===== config.mk =====
export PLATFORM = ihp-sg13g2
export DESIGN_NAME = moving_average
export DESIGN_NICKNAME = d
export VERILOG_FILES = /design/src/rtl/moving_average.sv
export SDC_FILE = /design/constraint.sdc
export NUM_CORES = 1
export LEC_CHECK = 0
export ABC_AREA = 1
export BUFFER_PORTS_ARGS = -buffer_cell sg13g2_buf_4
export CAP_MARGIN = 40
export CELL_PAD_IN_SITES_DETAIL_PLACEMENT = 2
export CELL_PAD_IN_SITES_GLOBAL_PLACEMENT = 2
export CORE_AREA = 20 20 325 328
export CTS_CLUSTER_DIAMETER = 60
export DETAILED_ROUTE_END_ITERATION = 12
export DIE_AREA = 0 0 345 348
export GPL_TIMING_DRIVEN = 0
export PLACE_DENSITY_LB_ADDON = 0.08
export SLEW_MARGIN = 30
export SYNTH_ARGS = -nofsm -noshare
export SYNTH_HDL_FRONTEND = slang
export SYNTH_SLANG_ARGS = --single-unit

===== constraint.sdc =====
create_clock -name clk -period 3.7 [get_ports clk]
set_input_delay 0.925 -clock clk [delete_from_list [all_inputs] [get_ports clk]]
set_output_delay 0.925 -clock clk [all_outputs]
set_load 0.01 [all_outputs]

===== src/rtl/moving_average.sv =====
// Boxcar smoothing stage: averages the last 2^shift signed samples, one output per input sample.
// Window shift is runtime-loadable over param_in/param_en; a load flushes all history.
module moving_average #(
  parameter int MSB           = 31,
  parameter int LOG2_DEPTH    = 3,
  parameter int DEFAULT_SHIFT = 2
) (
  input  logic         clk,
  input  logic         rst,
  input  logic [MSB:0] data_in,
  input  logic         data_en,
  input  logic [MSB:0] param_in,
  input  logic         param_en,
  output logic [MSB:0] data_out,
  output logic         data_en_out
);

  localparam int DEPTH = 1 << LOG2_DEPTH;
  localparam int SW    = $clog2(LOG2_DEPTH + 1);
  localparam int SUMW  = MSB + 1 + LOG2_DEPTH;

  logic [MSB:0]            hist [DEPTH];
  logic [LOG2_DEPTH-1:0]   wr_ptr;
  logic [LOG2_DEPTH-1:0]   rd_ptr;
  logic [LOG2_DEPTH:0]     cnt;
  logic [LOG2_DEPTH:0]     win;
  logic [SW-1:0]           shift;
  logic [MSB:0]            oldest;
  logic signed [SUMW-1:0]  sum;
  logic signed [SUMW-1:0]  sum_next;
  logic signed [SUMW-1:0]  avg;
  logic                    sample;

  assign sample = data_en && !param_en;

  // Until the window has filled, the sample leaving the window is an implicit zero.
  always_comb begin
    win      = (LOG2_DEPTH + 1)'(1) << shift;
    rd_ptr   = wr_ptr - win[LOG2_DEPTH-1:0];
    oldest   = (cnt >= win) ? hist[rd_ptr] : '0;
    sum_next = sum + {{LOG2_DEPTH{data_in[MSB]}}, data_in}
                   - {{LOG2_DEPTH{oldest[MSB]}}, oldest};
    avg      = sum_next >>> shift;
  end

  always_ff @(posedge clk) begin
    if (sample) begin
      hist[wr_ptr] <= data_in;
    end
  end

  always_ff @(posedge clk or posedge rst) begin
    if (rst) begin
      shift       <= SW'(DEFAULT_SHIFT);
      sum         <= '0;
      cnt         <= '0;
      wr_ptr      <= '0;
      data_out    <= '0;
      data_en_out <= 1'b0;
    end else begin
      data_en_out <= 1'b0;
      if (param_en) begin
        if (param_in > (MSB + 1)'(LOG2_DEPTH)) begin
          shift <= SW'(LOG2_DEPTH);
        end else begin
          shift <= param_in[SW-1:0];
        end
        sum    <= '0;
        cnt    <= '0;
        wr_ptr <= '0;
      end else if (data_en) begin
        sum    <= sum_next;
        wr_ptr <= wr_ptr + LOG2_DEPTH'(1);
        if (cnt != (LOG2_DEPTH + 1)'(DEPTH)) begin
          cnt <= cnt + (LOG2_DEPTH + 1)'(1);
        end
        // The averaged value always fits in MSB+1 bits, so plain truncation is exact.
        data_out    <= avg[MSB:0];
        data_en_out <= 1'b1;
      end
    end
  end

endmodule


; ---- Word level (Yosys, flattened, before mapping)
; Memory sizes are Yosys's and may differ from the RTL's.
; Cells that the tools add are included.
[totals]
wordCells = 37
ram_bits = 256
mem_count = 1
input_bits = 68
out_inout_bits = 33
register_bits = 77
[classes]
n_addsub = 5
shift = 2
n_reduce_logical = 6
mux = 13
bitwise = 1
n_lt_le_gt_ge = 2
eq_ne = 1
[mem_list]
columns = name, words, word_bits, rd, rd_clocked_by_memory_dff, write_ports, line_no
row1 = hist, 8, 32, 1, 0, 1, 22  ; logic [MSB:0] hist [DEPTH];
[ops]
columns = cell, count
row1 = 35-bit 2-to-1 mux, 2
row2 = 35-bit adder, 1
row3 = 35-bit by 2-bit >>> shifter with 32-bit output, 1
row4 = 35-bit subtractor, 1
row5 = 32-bit by 2-bit > comparator with 1-bit output (second input constant), 1
row6 = 32-bit 2-to-1 mux, 1
row7 = 4-bit 2-to-1 mux, 3
row8 = 3-bit 2-to-1 mux, 2
row9 = 4-bit by 1-bit adder with 4-bit output (second input constant), 1
row10 = 4-bit >= comparator, 1
row11 = 1-bit 2-to-1 mux, 4
row12 = 4-bit inequality test (second input constant), 1
row13 = 2-bit AND reduction, 2
row14 = 2-bit nonzero test, 2
row15 = 1-bit by 2-bit left shift with 4-bit output (first input constant), 1
row16 = 3-bit by 1-bit adder with 3-bit output (second input constant), 1
row17 = 3-bit subtractor, 1
row18 = 2-bit 2-to-1 mux, 1
row19 = 1-bit logical AND, 1
row20 = 1-bit logical NOT, 1
row21 = 1-bit inverter, 1

; ---- Longest topological paths before layout
; Gate-level depths: netlist of the first run.
; An unclocked memory read counts as a cell.
[depth]
word_depth = 7
depth_mapped = 59
mapped_depth_nobuf = 56

; ---- Worst setup path after synthesis of the first run
; No wires, ideal clock.
[synth_timing]
path_type = register to register
start = register shift[1]
end = register data_out[30]
stages_incl_launch_ff = 53
slack_ns = 0.292
arrival_time_ns = 3.289
setup_time_ns = 0.120
cell_sequence = dfrbpq_1 -> buf_16 -> inv_8 -> buf_16 -> nor2_2 -> nand2_2 -> a21oi_2 -> xnor2_1 -> buf_8 -> buf_16 -> buf_16 -> o21ai_1 -> nand3_1 -> nand3_1 -> xnor2_1 -> xnor2_1 -> xor2_1 -> nand2_2 -> [... 17 more ...] -> nand2_2 -> nand2_2 -> nand2_2 -> nand2_2 -> nand2_2 -> nand2_2 -> nand2_2 -> nand2_2 -> nand2_2 -> nand2_2 -> nand2_2 -> nand2_1 -> nand2_2 -> and2_2 -> nand2_2 -> nand2_2 -> nand2_2 -> nand2_2
[synth_via]
elab_chain_len = 6
elab_cells_between_ends = 7
[synth_lines]
columns = item, line_no
row1 = from (decl), 27  ; logic [SW-1:0] shift;
row2 = from (signal assigned), 54  ; shift <= SW'(DEFAULT_SHIFT);
row3 = from (signal assigned), 64  ; shift <= SW'(LOG2_DEPTH);
row4 = from (signal assigned), 66  ; shift <= param_in[SW-1:0];
row5 = 1-bit by 2-bit left shift with 4-bit output, 38  ; win = (LOG2_DEPTH + 1)'(1) << shift;
row6 = 3-bit subtractor, 39  ; rd_ptr = wr_ptr - win[LOG2_DEPTH-1:0];
row7 = memory 8 x 32 bit, n/a
row8 = 32-bit 2-to-1 mux, 40  ; oldest = (cnt >= win) ? hist[rd_ptr] : '0;
row9 = 35-bit subtractor, 42  ; - {{LOG2_DEPTH{oldest[MSB]}}, oldest};
row10 = 35-bit by 2-bit >>> shifter with 32-bit output (*), 43  ; avg = sum_next >>> shift;
row11 = to (signal assigned), 78  ; data_out <= avg[MSB:0];
row12 = to (decl), 14  ; output logic [MSB:0] data_out,
; Every way passes the cells marked *; elsewhere a longest branch is shown, timed or not.
; A chain may end at the register's enable or synchronous reset.

; ---- Final worst setup path of the first run
[layout_timing]
start = register shift[1]
end = register data_out[27]
; Same word-level chain as after synthesis.

==> results of run 1 <==
-- area by class of cell --
| cell class | instances | area, um^2 | area share [%] |
|---|---|---|---|
| flip-flops and latches | 333 | 16320 | 35.20 |
| plain buffers | 139 | 1907 | 4.114 |
| inverters | 204 | 1163 | 2.509 |
| multi-input cells | 1610 | 15220 | 32.83 |
| clock buffers | 92 | 4064 | 8.767 |
| tie cells | 256 | 1858 | 4.008 |
| clock inverters | 29 | 208.7 | 0.4501 |
| repair buffers | 520 | 5617 | 12.12 |
-- through the flow --
stage | instance area [um^2] | setup slack [ns] | util [%] | std cells | total power, uW
after CTS | 45360 | -0.9156 | 49.21 | 3123 | 13740
after global placement | 37270 | -0.5105 | 40.44 | 2643 | 8366
final | 46360 | -1.164 | 50.29 | 3183 | 14080
after detailed placement | 38560 | -4.100 | 41.83 | 2820 | 8492
after global routing | 46360 | -1.453 | 50.29 | 3183 | 14600
after floorplan | 35850 | 0.2917 | - | 2545 | 7568
-- logic make-up (layout without fill, tap and decap cells) --
kind of cell | Yosys count | in the layout | synth area share (%)
multiplexers | 26 | 26 | 1.387
XOR/XNOR | 91 | 91 | 3.885
AO/OA/AOI/OAI | 675 | 675 | 18.34
AND/OR/NAND/NOR | 818 | 818 | 19.80
flip-flops | 333 | 333 | 47.98
buffers and inverters | 346 | 984 | 8.592
other | 1 | 256 | 0.02135
-- synth_stat cells --
library cell | number | share of area [%]
or2_1 | 2 | 0.053
dfrbpq_1 | 333 | 48
inv_2 | 5 | 0.11
a21o_1 | 4 | 0.15
nor2_2 | 7 | 0.22
nand2_1 | 375 | 8.0
nand2b_1 | 24 | 0.64
a21oi_2 | 16 | 0.68
nor2_1 | 128 | 2.7
buf_2 | 18 | 0.48
buf_4 | 7 | 0.30
nand3_1 | 123 | 3.3
buf_16 | 9 | 1.2
nand2b_2 | 3 | 0.13
o21ai_1 | 419 | 11
a221oi_1 | 1 | 0.043
nor3_1 | 9 | 0.24
and2_2 | 1 | 0.032
a22oi_1 | 2 | 0.064
xor2_1 | 26 | 1.1
inv_1 | 197 | 3.2
mux2_1 | 26 | 1.4
xnor2_1 | 65 | 2.8
nor2b_2 | 3 | 0.11
buf_8 | 20 | 1.4
a21oi_1 | 233 | 6.2
nor2b_1 | 16 | 0.43
nand2_2 | 87 | 2.8
nor4_1 | 6 | 0.19
nand3b_1 | 2 | 0.075
inv_4 | 1 | 0.032
buf_1 | 88 | 1.9
inv_8 | 1 | 0.053
and2_1 | 29 | 0.77
nand4_1 | 3 | 0.096
tiehi | 1 | 0.021
-- path summary, 6_finish.rpt --
| check | end | slack (ns) |
|---|---|---|
| setup reg to reg | data_out[27] | -1.16 |
| setup / recovery | data_out[27] | -1.16 |
| hold reg to reg | hist[3][4] | 0.29 |
| hold / removal | hist[3][4] | 0.29 |
| max in group asynchronous | shift[0] | 1.58 |
| min in group asynchronous | sum[8] | 1.09 |
-- what timing repair did --
action / 4_1_cts / 5_1_grt
gates resized for setup: 186 / 110
pin swaps: 58 / 59
endpoints found under the setup margin: 62 / 59
setup buffers: 184 / 95
-- report_power, final --
part,internal (uW),switching [uW]
Sequential,5710,290
Combinational,1240,1770
Clock,3550,1520
-- cells in the final DEF, fill, tap and decap left out, types with 2 or more instances in the layout --
cell        n
nor4_1      6
nand3_1   123
a21oi_1   196
buf_8      38
mux2_2      2
a21oi_2    53
xor2_1     26
nor2_1     89
nand2_1   360
nor2b_1    13
a22oi_1     2
nand2_2   102
buf_16    120
or2_1       2
dfrbpq_2    2
inv_2      26
buf_1     423
xnor2_1    65
tiehi     256
nand4_1     3
mux2_1     24
buf_4     117
and2_1     28
nand2b_1   15
nand2b_2   12
inv_4       8
inv_1     198
nor3_1      9
nand3b_1    2
dfrbpq_1  331
nor2_2     46
a21o_1      4
and2_2      2
o21ai_1   419
buf_2      53
nor2b_2     6
-- critical path, delay by kind of cell, from the launching register on --
family                    cells  cell delay [ns]
and+or+nand+nor              12             0.98
muxes                         1             0.16
xor gates and xnor gates      4             0.60
buffers and inverters        31             2.32
DFF                           1             0.24
AOI/OAI and AO/OA             4             0.38
-- flip-flops by register name, indices dropped and copies added, names as in the netlist --
register     flops
data_out        32
data_en_out      1
cnt              4
shift            2
wr_ptr           3
sum             35
hist           256
-- per-layer routing --
layer   wire, um  share of wire [%]  vias up  GRT usage, %
Metal4      3554                3.1        6        0.5360
Metal2     61680                 54     9285         29.67
Metal1         -                  -     9299             -
Metal3     49410                 43      368         19.19
Metal5        38              0.033        -             0
==> results.toml, run 1 <==
[yosys]
synthCells = 2290
syn_avg_cell_area_um2 = 14.85
synth_cell_types = 36
synth_warnings = 1
yosys_register_bits = 333
seq_area_frac_synth_pct = 47.98
syn-cell-area_um2 = 34000

[sta]
post-route-min-period_ns = 4.864
timing.final.crit_share_pct = 131.5
hold_ws_ns = 0.2877
drv_fanout = 1
tightest_slew_ns = 0.3923
fin_ws_ns = -1.164
finClkSkew_ns = 0.01162
tns_ns = -26.55
timing.slew.headroom_pct = 84.35
report.final.hold_viol_count = 0
setup_violations = 44
fmax_mhz = 205.6
rsz0062_at_grt = "true"
slew_violations = 0

[critical_path]
cp-start-kind = "flop"
max_stage_delay_ns = 0.24
r2r-start = "shift[1]"
crit_top_cell = "buf_16"
worst_setup_path_end_kind = "flop"
crit_fanout = 4
cp-startpoint = "shift[1]"
cp.arrival_ns = 5.06
critical_path_class = "flop to flop"
crit_required_ns = 3.90
slowest_stage = "dfrbpq_2"
rr_worst_depth = 52

[global_route]
grt_pass1_vias = 19980
grt_overflow_total = 0
grt_max_degree = 17
antenna_found_initial = 0
grt.total_usage_pct = 12.10
grt_pass1_wl_mm = 162.9

[clock_tree]
cts_tree = "done"
h-tree-depth = 4
clkLatencyLatePin_ns = 0.34
clk_path_buf_depth = 3
clkSinkCount = 333
cts_hold_buffers = 0
clk_pin_slew_ns = 0.02
cts-buffers-inserted = 75
cts_root_buffer = "buf_16"

[cells_and_area]
insertedDiodeCount = 0
num-fill-cells = 5844
area_growth_syn_to_layout_pct = 36.34
final_net_count = 3207
drive_above_1_share_pct = 18.47

[floorplan]
num_io_pins = 101
tapCellCount = 0
fp.dieH_um = 348
fp.coreArea_um2 = 92170
initial_utilization_pct = 36.89
die_w_um = 345
rows = 80
die-area_um2 = 120100

[detailed_routing]
ant_nets = 0
firstDrtPassIters = 5
drtIter0Drc = 1005
post_drt_wl_per_cell_um = 36.03
wl_mm = 114.7
viasPerCell = 5.956
drc = 0
via_count = 18960

[min_path]
holdPathStages = 2
holdCritPathClass = "flop to flop"
hold_start = "hist[3][4]"

[placement]
portBuffers = 98
dp_hpwl_mm = 81.54
place.gp.congestion = 0.5325

[power_and_ir_drop]
ir_drop_mv = 12.79
leakage_uw = 3.141
p_per_area_nw_per_um2 = 303.8

[run_status]
violations = "max-fanout violations, negative setup slack"
status = "complete, but fails checks"

[run]
max-cap-violations = 0
Power figures use the tool's default switching activity.
==> run 2, diff against run 1 <==
--- a/config.mk
+++ b/config.mk
@@ -10,10 +10,10 @@
 export CAP_MARGIN = 40
 export CELL_PAD_IN_SITES_DETAIL_PLACEMENT = 2
 export CELL_PAD_IN_SITES_GLOBAL_PLACEMENT = 2
-export CORE_AREA = 20 20 325 328
+export CORE_AREA = 24 24 329 332
 export CTS_CLUSTER_DIAMETER = 60
 export DETAILED_ROUTE_END_ITERATION = 12
-export DIE_AREA = 0 0 345 348
+export DIE_AREA = 0 0 353 356
 export GPL_TIMING_DRIVEN = 0
 export PLACE_DENSITY_LB_ADDON = 0.08
 export SLEW_MARGIN = 30
==> run 2 against run 1 <==
Net effect: the flow finishes with violations (negative setup slack); cell count down 0.75%; setup slack improved by 0.21 ns; clock skew up 0.0030 ns; register-to-register slack improved by 0.21 ns; die area is 4.7% higher; sequential power barely moved; critical path depth shrank 2; critical endpoint is now data_out[29].
==> results.toml, run 2 (synthesis gave the netlist of run 1 again) <==
[critical_path]
worst_setup_path_end_kind = "flop"
crit_top_cell = "buf_16"
max_stage_delay_ns = 0.25
cp-start-kind = "flop"
r2r-start = "shift[1]"
crit_required_ns = 3.88
r2r_slack_ns = -0.96
slowest_stage = "dfrbpq_2"
crit_fanout = 7
cp.arrival_ns = 4.84
cp-startpoint = "shift[1]"
critical_path_class = "flop to flop"

[detailed_routing]
post_drt_wl_per_cell_um = 34.68
wl_mm = 109.6
wl_metal2_mm = 57.51
wl_metal4_mm = 2.333
ant_nets = 0
wl_metal3_mm = 49.72
drtIter0Drc = 697
drc = 0
viasPerCell = 5.794
firstDrtPassIters = 4
via_count = 18300

[floorplan]
die_w_um = 353
die-area_um2 = 125700
fp.coreArea_um2 = 92170
rows = 80
tapCellCount = 0
fp.dieH_um = 356
initial_utilization_pct = 36.89
num_io_pins = 101

[placement]
dpl_worst_slack_ns = -3.627
dp_hpwl_mm = 81.76
placed_area_um2 = 38550
place.gp.congestion = 0.5311
portBuffers = 98
dp_cells = 2819

[power_and_ir_drop]
ir_drop_mv = 9.232
leakage_uw = 3.164
p_per_area_nw_per_um2 = 292.6

[global_route]
grt.total_usage_pct = 10.90
grt_pass1_wl_mm = 156.3
grt_pass1_vias = 19490
grt_overflow_total = 0
grt_max_degree = 9
antenna_found_initial = 0

[sta]
slew_violations = 0
setup_violations = 38
rsz0062_at_grt = "true"
fin_ws_ns = -0.9584
report.final.hold_viol_count = 0
post-route-min-period_ns = 4.658
timing.final.crit_share_pct = 125.9
timing.slew.headroom_pct = 83.69
fmax_mhz = 214.7
drv_fanout = 0
tns_ns = -19.37
tightest_slew_ns = 0.4089
finClkSkew_ns = 0.01458

[min_path]
holdCritPathClass = "flop to flop"
hold_start = "hist[0][24]"

[cells_and_area]
drive_above_1_share_pct = 18.84
largestRegisters = "hist x256, sum x35, data_out x32"
largest_register_ffs = 256
area_growth_syn_to_layout_pct = 33.89
layout.cells.non_filler = 3159
final_net_count = 3193
layout_commonest_cell = "buf_1"
final_cell_area_um2 = 45520
insertedDiodeCount = 0
largest-register = "hist"
layout_common_cells = "buf_1 (428), o21ai_1 (419), nand2_1 (352), dfrbpq_1 (332), tiehi (256)"

[clock_tree]
cts_tree = "done"
h-tree-depth = 3
cts-buffers-inserted = 64
clk_path_buf_depth = 3
clkLatencyLatePin_ns = 0.30
clk_pin_slew_ns = 0.02
clkSinkCount = 333
cts_root_buffer = "buf_16"

[run_status]
violations = "negative setup slack"
status = "complete, but fails checks"

[run]
max-cap-violations = 0
-- run 2: area by class of cell --
class / instances / area, um^2
clock buffer: 80 / 3411
fill: 5895 / 46650
sequential: 333 / 16320
buffer: 140 / 1907
tie: 256 / 1858
multi-input combinational: 1610 / 15370
timing repair buffer: 516 / 5351
clock inverter: 20 / 148.8
inverter: 204 / 1165
-- run 2: worst max-delay path: cells and delay by family, from the launching register on --
family / cells / cell delay, ns
AO/OA/AOI/OAI: 5 / 0.51
XOR/XNOR: 5 / 0.75
buffers and inverters: 31 / 2.29
flip-flops: 1 / 0.25
AND/OR/NAND/NOR: 9 / 0.72
-- run 2: report_power, final --
part | internal [uW] | switching [uW]
combinational | 1260 | 1730
sequential | 5710 | 282
clock | 2970 | 1370
-- run 2: final timing paths --
| path | endpoint | cells past startpoint |
|---|---|---|
| hold reg to reg | hist[0][24] | 2 |
| hold / removal | hist[0][24] | 2 |
| min in group asynchronous | sum[30] | 3 |
| setup reg to reg | data_out[29] | 50 |
| max in group asynchronous | sum[13] | 6 |
| setup / recovery | data_out[29] | 50 |
-- run 2: layer usage --
layer	vias to the layer above	share of wire (%)	track usage, %
Metal5	-	0	0
Metal2	8783	52	26.22
Metal1	9261	-	-
Metal3	259	45	17.94
Metal4	0	2.1	0.2873
-- run 2: timing repair --
item	4_1_cts	5_1_grt
hold buffers	0	0
pin swaps	37	98
setup buffers	132	119
resized for setup	152	139
setup endpoints to repair	61	53
-- run 2: per-stage QoR --
stage          hold WS (ns)  total power [uW]  utilization (%)
6_report             0.2875             13320            49.39
5_1_grt              0.3039             13820            49.39
4_1_cts              0.2892             12980            47.80
3_5_place_dp         0.2812              8482            41.82
3_3_place_gp         0.2768              8353            40.44
2_1_floorplan        0.2658              7568                -
==> run 3, diff against run 2 <==
--- a/config.mk
+++ b/config.mk
@@ -6,14 +6,14 @@
 export NUM_CORES = 1
 export LEC_CHECK = 0
 export ABC_AREA = 1
-export BUFFER_PORTS_ARGS = -buffer_cell sg13g2_buf_4
 export CAP_MARGIN = 40
 export CELL_PAD_IN_SITES_DETAIL_PLACEMENT = 2
 export CELL_PAD_IN_SITES_GLOBAL_PLACEMENT = 2
-export CORE_AREA = 24 24 329 332
+export CORE_AREA = 24 24 237 452
 export CTS_CLUSTER_DIAMETER = 60
 export DETAILED_ROUTE_END_ITERATION = 12
-export DIE_AREA = 0 0 353 356
+export DIE_AREA = 0 0 261 476
+export DONT_BUFFER_PORTS = 1
 export GPL_TIMING_DRIVEN = 0
 export PLACE_DENSITY_LB_ADDON = 0.08
 export SLEW_MARGIN = 30
==> run 3 against run 2 <==
Net effect: the flow still finishes with violations (negative setup slack); fmax shrank 0.83%; cell count shrank 4.4%; setup slack lost 0.039 ns; critical endpoint is now data_out[30]; routed wire length grew 5.6%; largest cell class unchanged; sequential share of layout area grew 1.9 points; final area shrank 5.0%; sequential power grew 1%.
==> results.toml, run 3 (synthesis gave the netlist of run 1 again) <==
[critical_path]
crit_fanout = 7
rr_worst_depth = 55
crit_required_ns = 3.87
max_stage_delay_ns = 0.20
worst_setup_path_end_kind = "flop"
r2r_end = "data_out[30]"
r2r_slack_ns = -1.0
slowest_stage = "dfrbpq_2"
r2r-start = "shift[1]"
worstSetupEndpoint = "data_out[30]"
cp.arrival_ns = 4.87
cp-start-kind = "flop"
cp-startpoint = "shift[1]"
crit_top_cell = "buf_16"
critical_path_class = "flop to flop"

[detailed_routing]
wl_mm = 115.7
wl_metal4_mm = 7.395
drc = 0
ant_nets = 0
wl_metal2_mm = 72.14
wl_metal3_mm = 36.19
drtIter0Drc = 1213
post_drt_wl_per_cell_um = 38.32
firstDrtPassIters = 5
via_count = 18780
viasPerCell = 6.217

[global_route]
grt_max_degree = 9
grt_pass1_wl_mm = 165.9
antenna_found_initial = 2
grt_overflow_total = 0
grt_pass1_vias = 19000
grt.total_usage_pct = 12.16

[cells_and_area]
multi_input_area_um2 = 15240
area_growth_syn_to_layout_pct = 27.15
largest_register_ffs = 256
final_cell_area_um2 = 43230
final_net_count = 3073
seq_area_um2 = 16320
num-fill-cells = 5883
drive_above_1_share_pct = 14.74
layout_commonest_cell = "o21ai_1"
finish.utilization_pct = 48.02
layout_common_cells = "o21ai_1 (419), buf_1 (409), nand2_1 (356), dfrbpq_1 (332), tiehi (256)"
largestRegisters = "hist x256, sum x35, data_out x32"
largest-register = "hist"

[floorplan]
num_io_pins = 101
die_w_um = 261
fp.dieH_um = 476
rows = 112
initial_utilization_pct = 37.77
fp.coreArea_um2 = 90020
tapCellCount = 0
die-area_um2 = 124200

[sta]
tightest_slew_ns = 0.4516
report.final.hold_viol_count = 0
fin_ws_ns = -0.9974
finClkSkew_ns = 0.009133
slew_violations = 0
hold_ws_ns = 0.2892
setup_violations = 44
post-route-min-period_ns = 4.697
fmax_mhz = 212.9
timing.final.crit_share_pct = 127.0
drv_fanout = 0
timing.slew.headroom_pct = 81.99
rsz0062_at_grt = "true"

[placement]
dpl_worst_slack_ns = -4.405
portBuffers = 0
placed_area_um2 = 37140
place.gp.congestion = 0.4810
dp_hpwl_mm = 89.03

[clock_tree]
clkSinkCount = 333
cts-buffers-inserted = 54
clk_pin_slew_ns = 0.02
cts_root_buffer = "buf_16"
clkLatencyLatePin_ns = 0.29
h-tree-depth = 3
cts_hold_buffers = 0
cts_tree = "done"
clk_path_buf_depth = 3

[run_status]
status = "complete, but fails checks"
violations = "negative setup slack"

[power_and_ir_drop]
ir_drop_mv = 11.17
leakage_uw = 3.117
p_per_area_nw_per_um2 = 286.4
power_uw = 12380

[min_path]
holdCritPathClass = "flop to flop"
holdPathStages = 2

[run]
max-cap-violations = 0
[run 3: how the worst min path moves through the flow]
stage                            from           to  slack [ns]
after floorplan            hist[1][1]   hist[1][1]        0.27
after global placement     hist[7][1]   hist[7][1]        0.28
after detailed placement  hist[3][23]  hist[3][23]        0.28
after CTS                 hist[2][27]  hist[2][27]        0.29
after global routing      hist[3][23]  hist[3][23]        0.30
final                     hist[3][16]  hist[3][16]        0.29
[run 3: stage by stage]
step,cells,setup TNS [ns]
floorplan,2545,0
global placement,2545,-10.32
detailed placement,2722,-159.53
CTS,3004,-21.01
global route,3018,-35.92
finish,3020,-22.17
[run 3: area by class of cell]
class                   count  share of cell area, %
flip-flops and latches    333                  37.74
multi-input cells        1610                  35.26
repair buffers            405                  9.187
plain buffers             141                  4.478
tie cells                 256                  4.298
clock buffers              60                  6.195
clock inverters             9                 0.1385
diodes                      2                0.02518
inverters                 204                  2.678
[run 3: report_power, final]
part | switching [uW] | internal [uW]
Clock | 1240 | 2330
Sequential | 348 | 5710
Combinational | 1640 | 1120
[run 3: worst max-delay path: cells and delay by family (launching register included)]
kind                   cells  cell delay (ns)
AO/OA/AOI/OAI              2             0.25
buffers and inverters     26             1.92
AND/OR/NAND/NOR           24             1.80
flip-flops                 1             0.20
XOR/XNOR                   3             0.41
[run 3: per-layer routing]
layer / track usage (%) / up-vias / part of all wire [%]
Metal1: - / 9014 / -
Metal2: 36.22 / 9225 / 62
Metal3: 13.35 / 535 / 31
Metal4: 1.673 / 2 / 6.4
Metal5: 0 / - / 0.014
[run 3: what timing repair did]
item	in CTS	in global routing
gates resized for setup	166	104
setup buffers	215	80
pin swaps	65	85
endpoints found under the hold margin	0	0
gates cloned	0	0
endpoints found under the setup margin	60	60
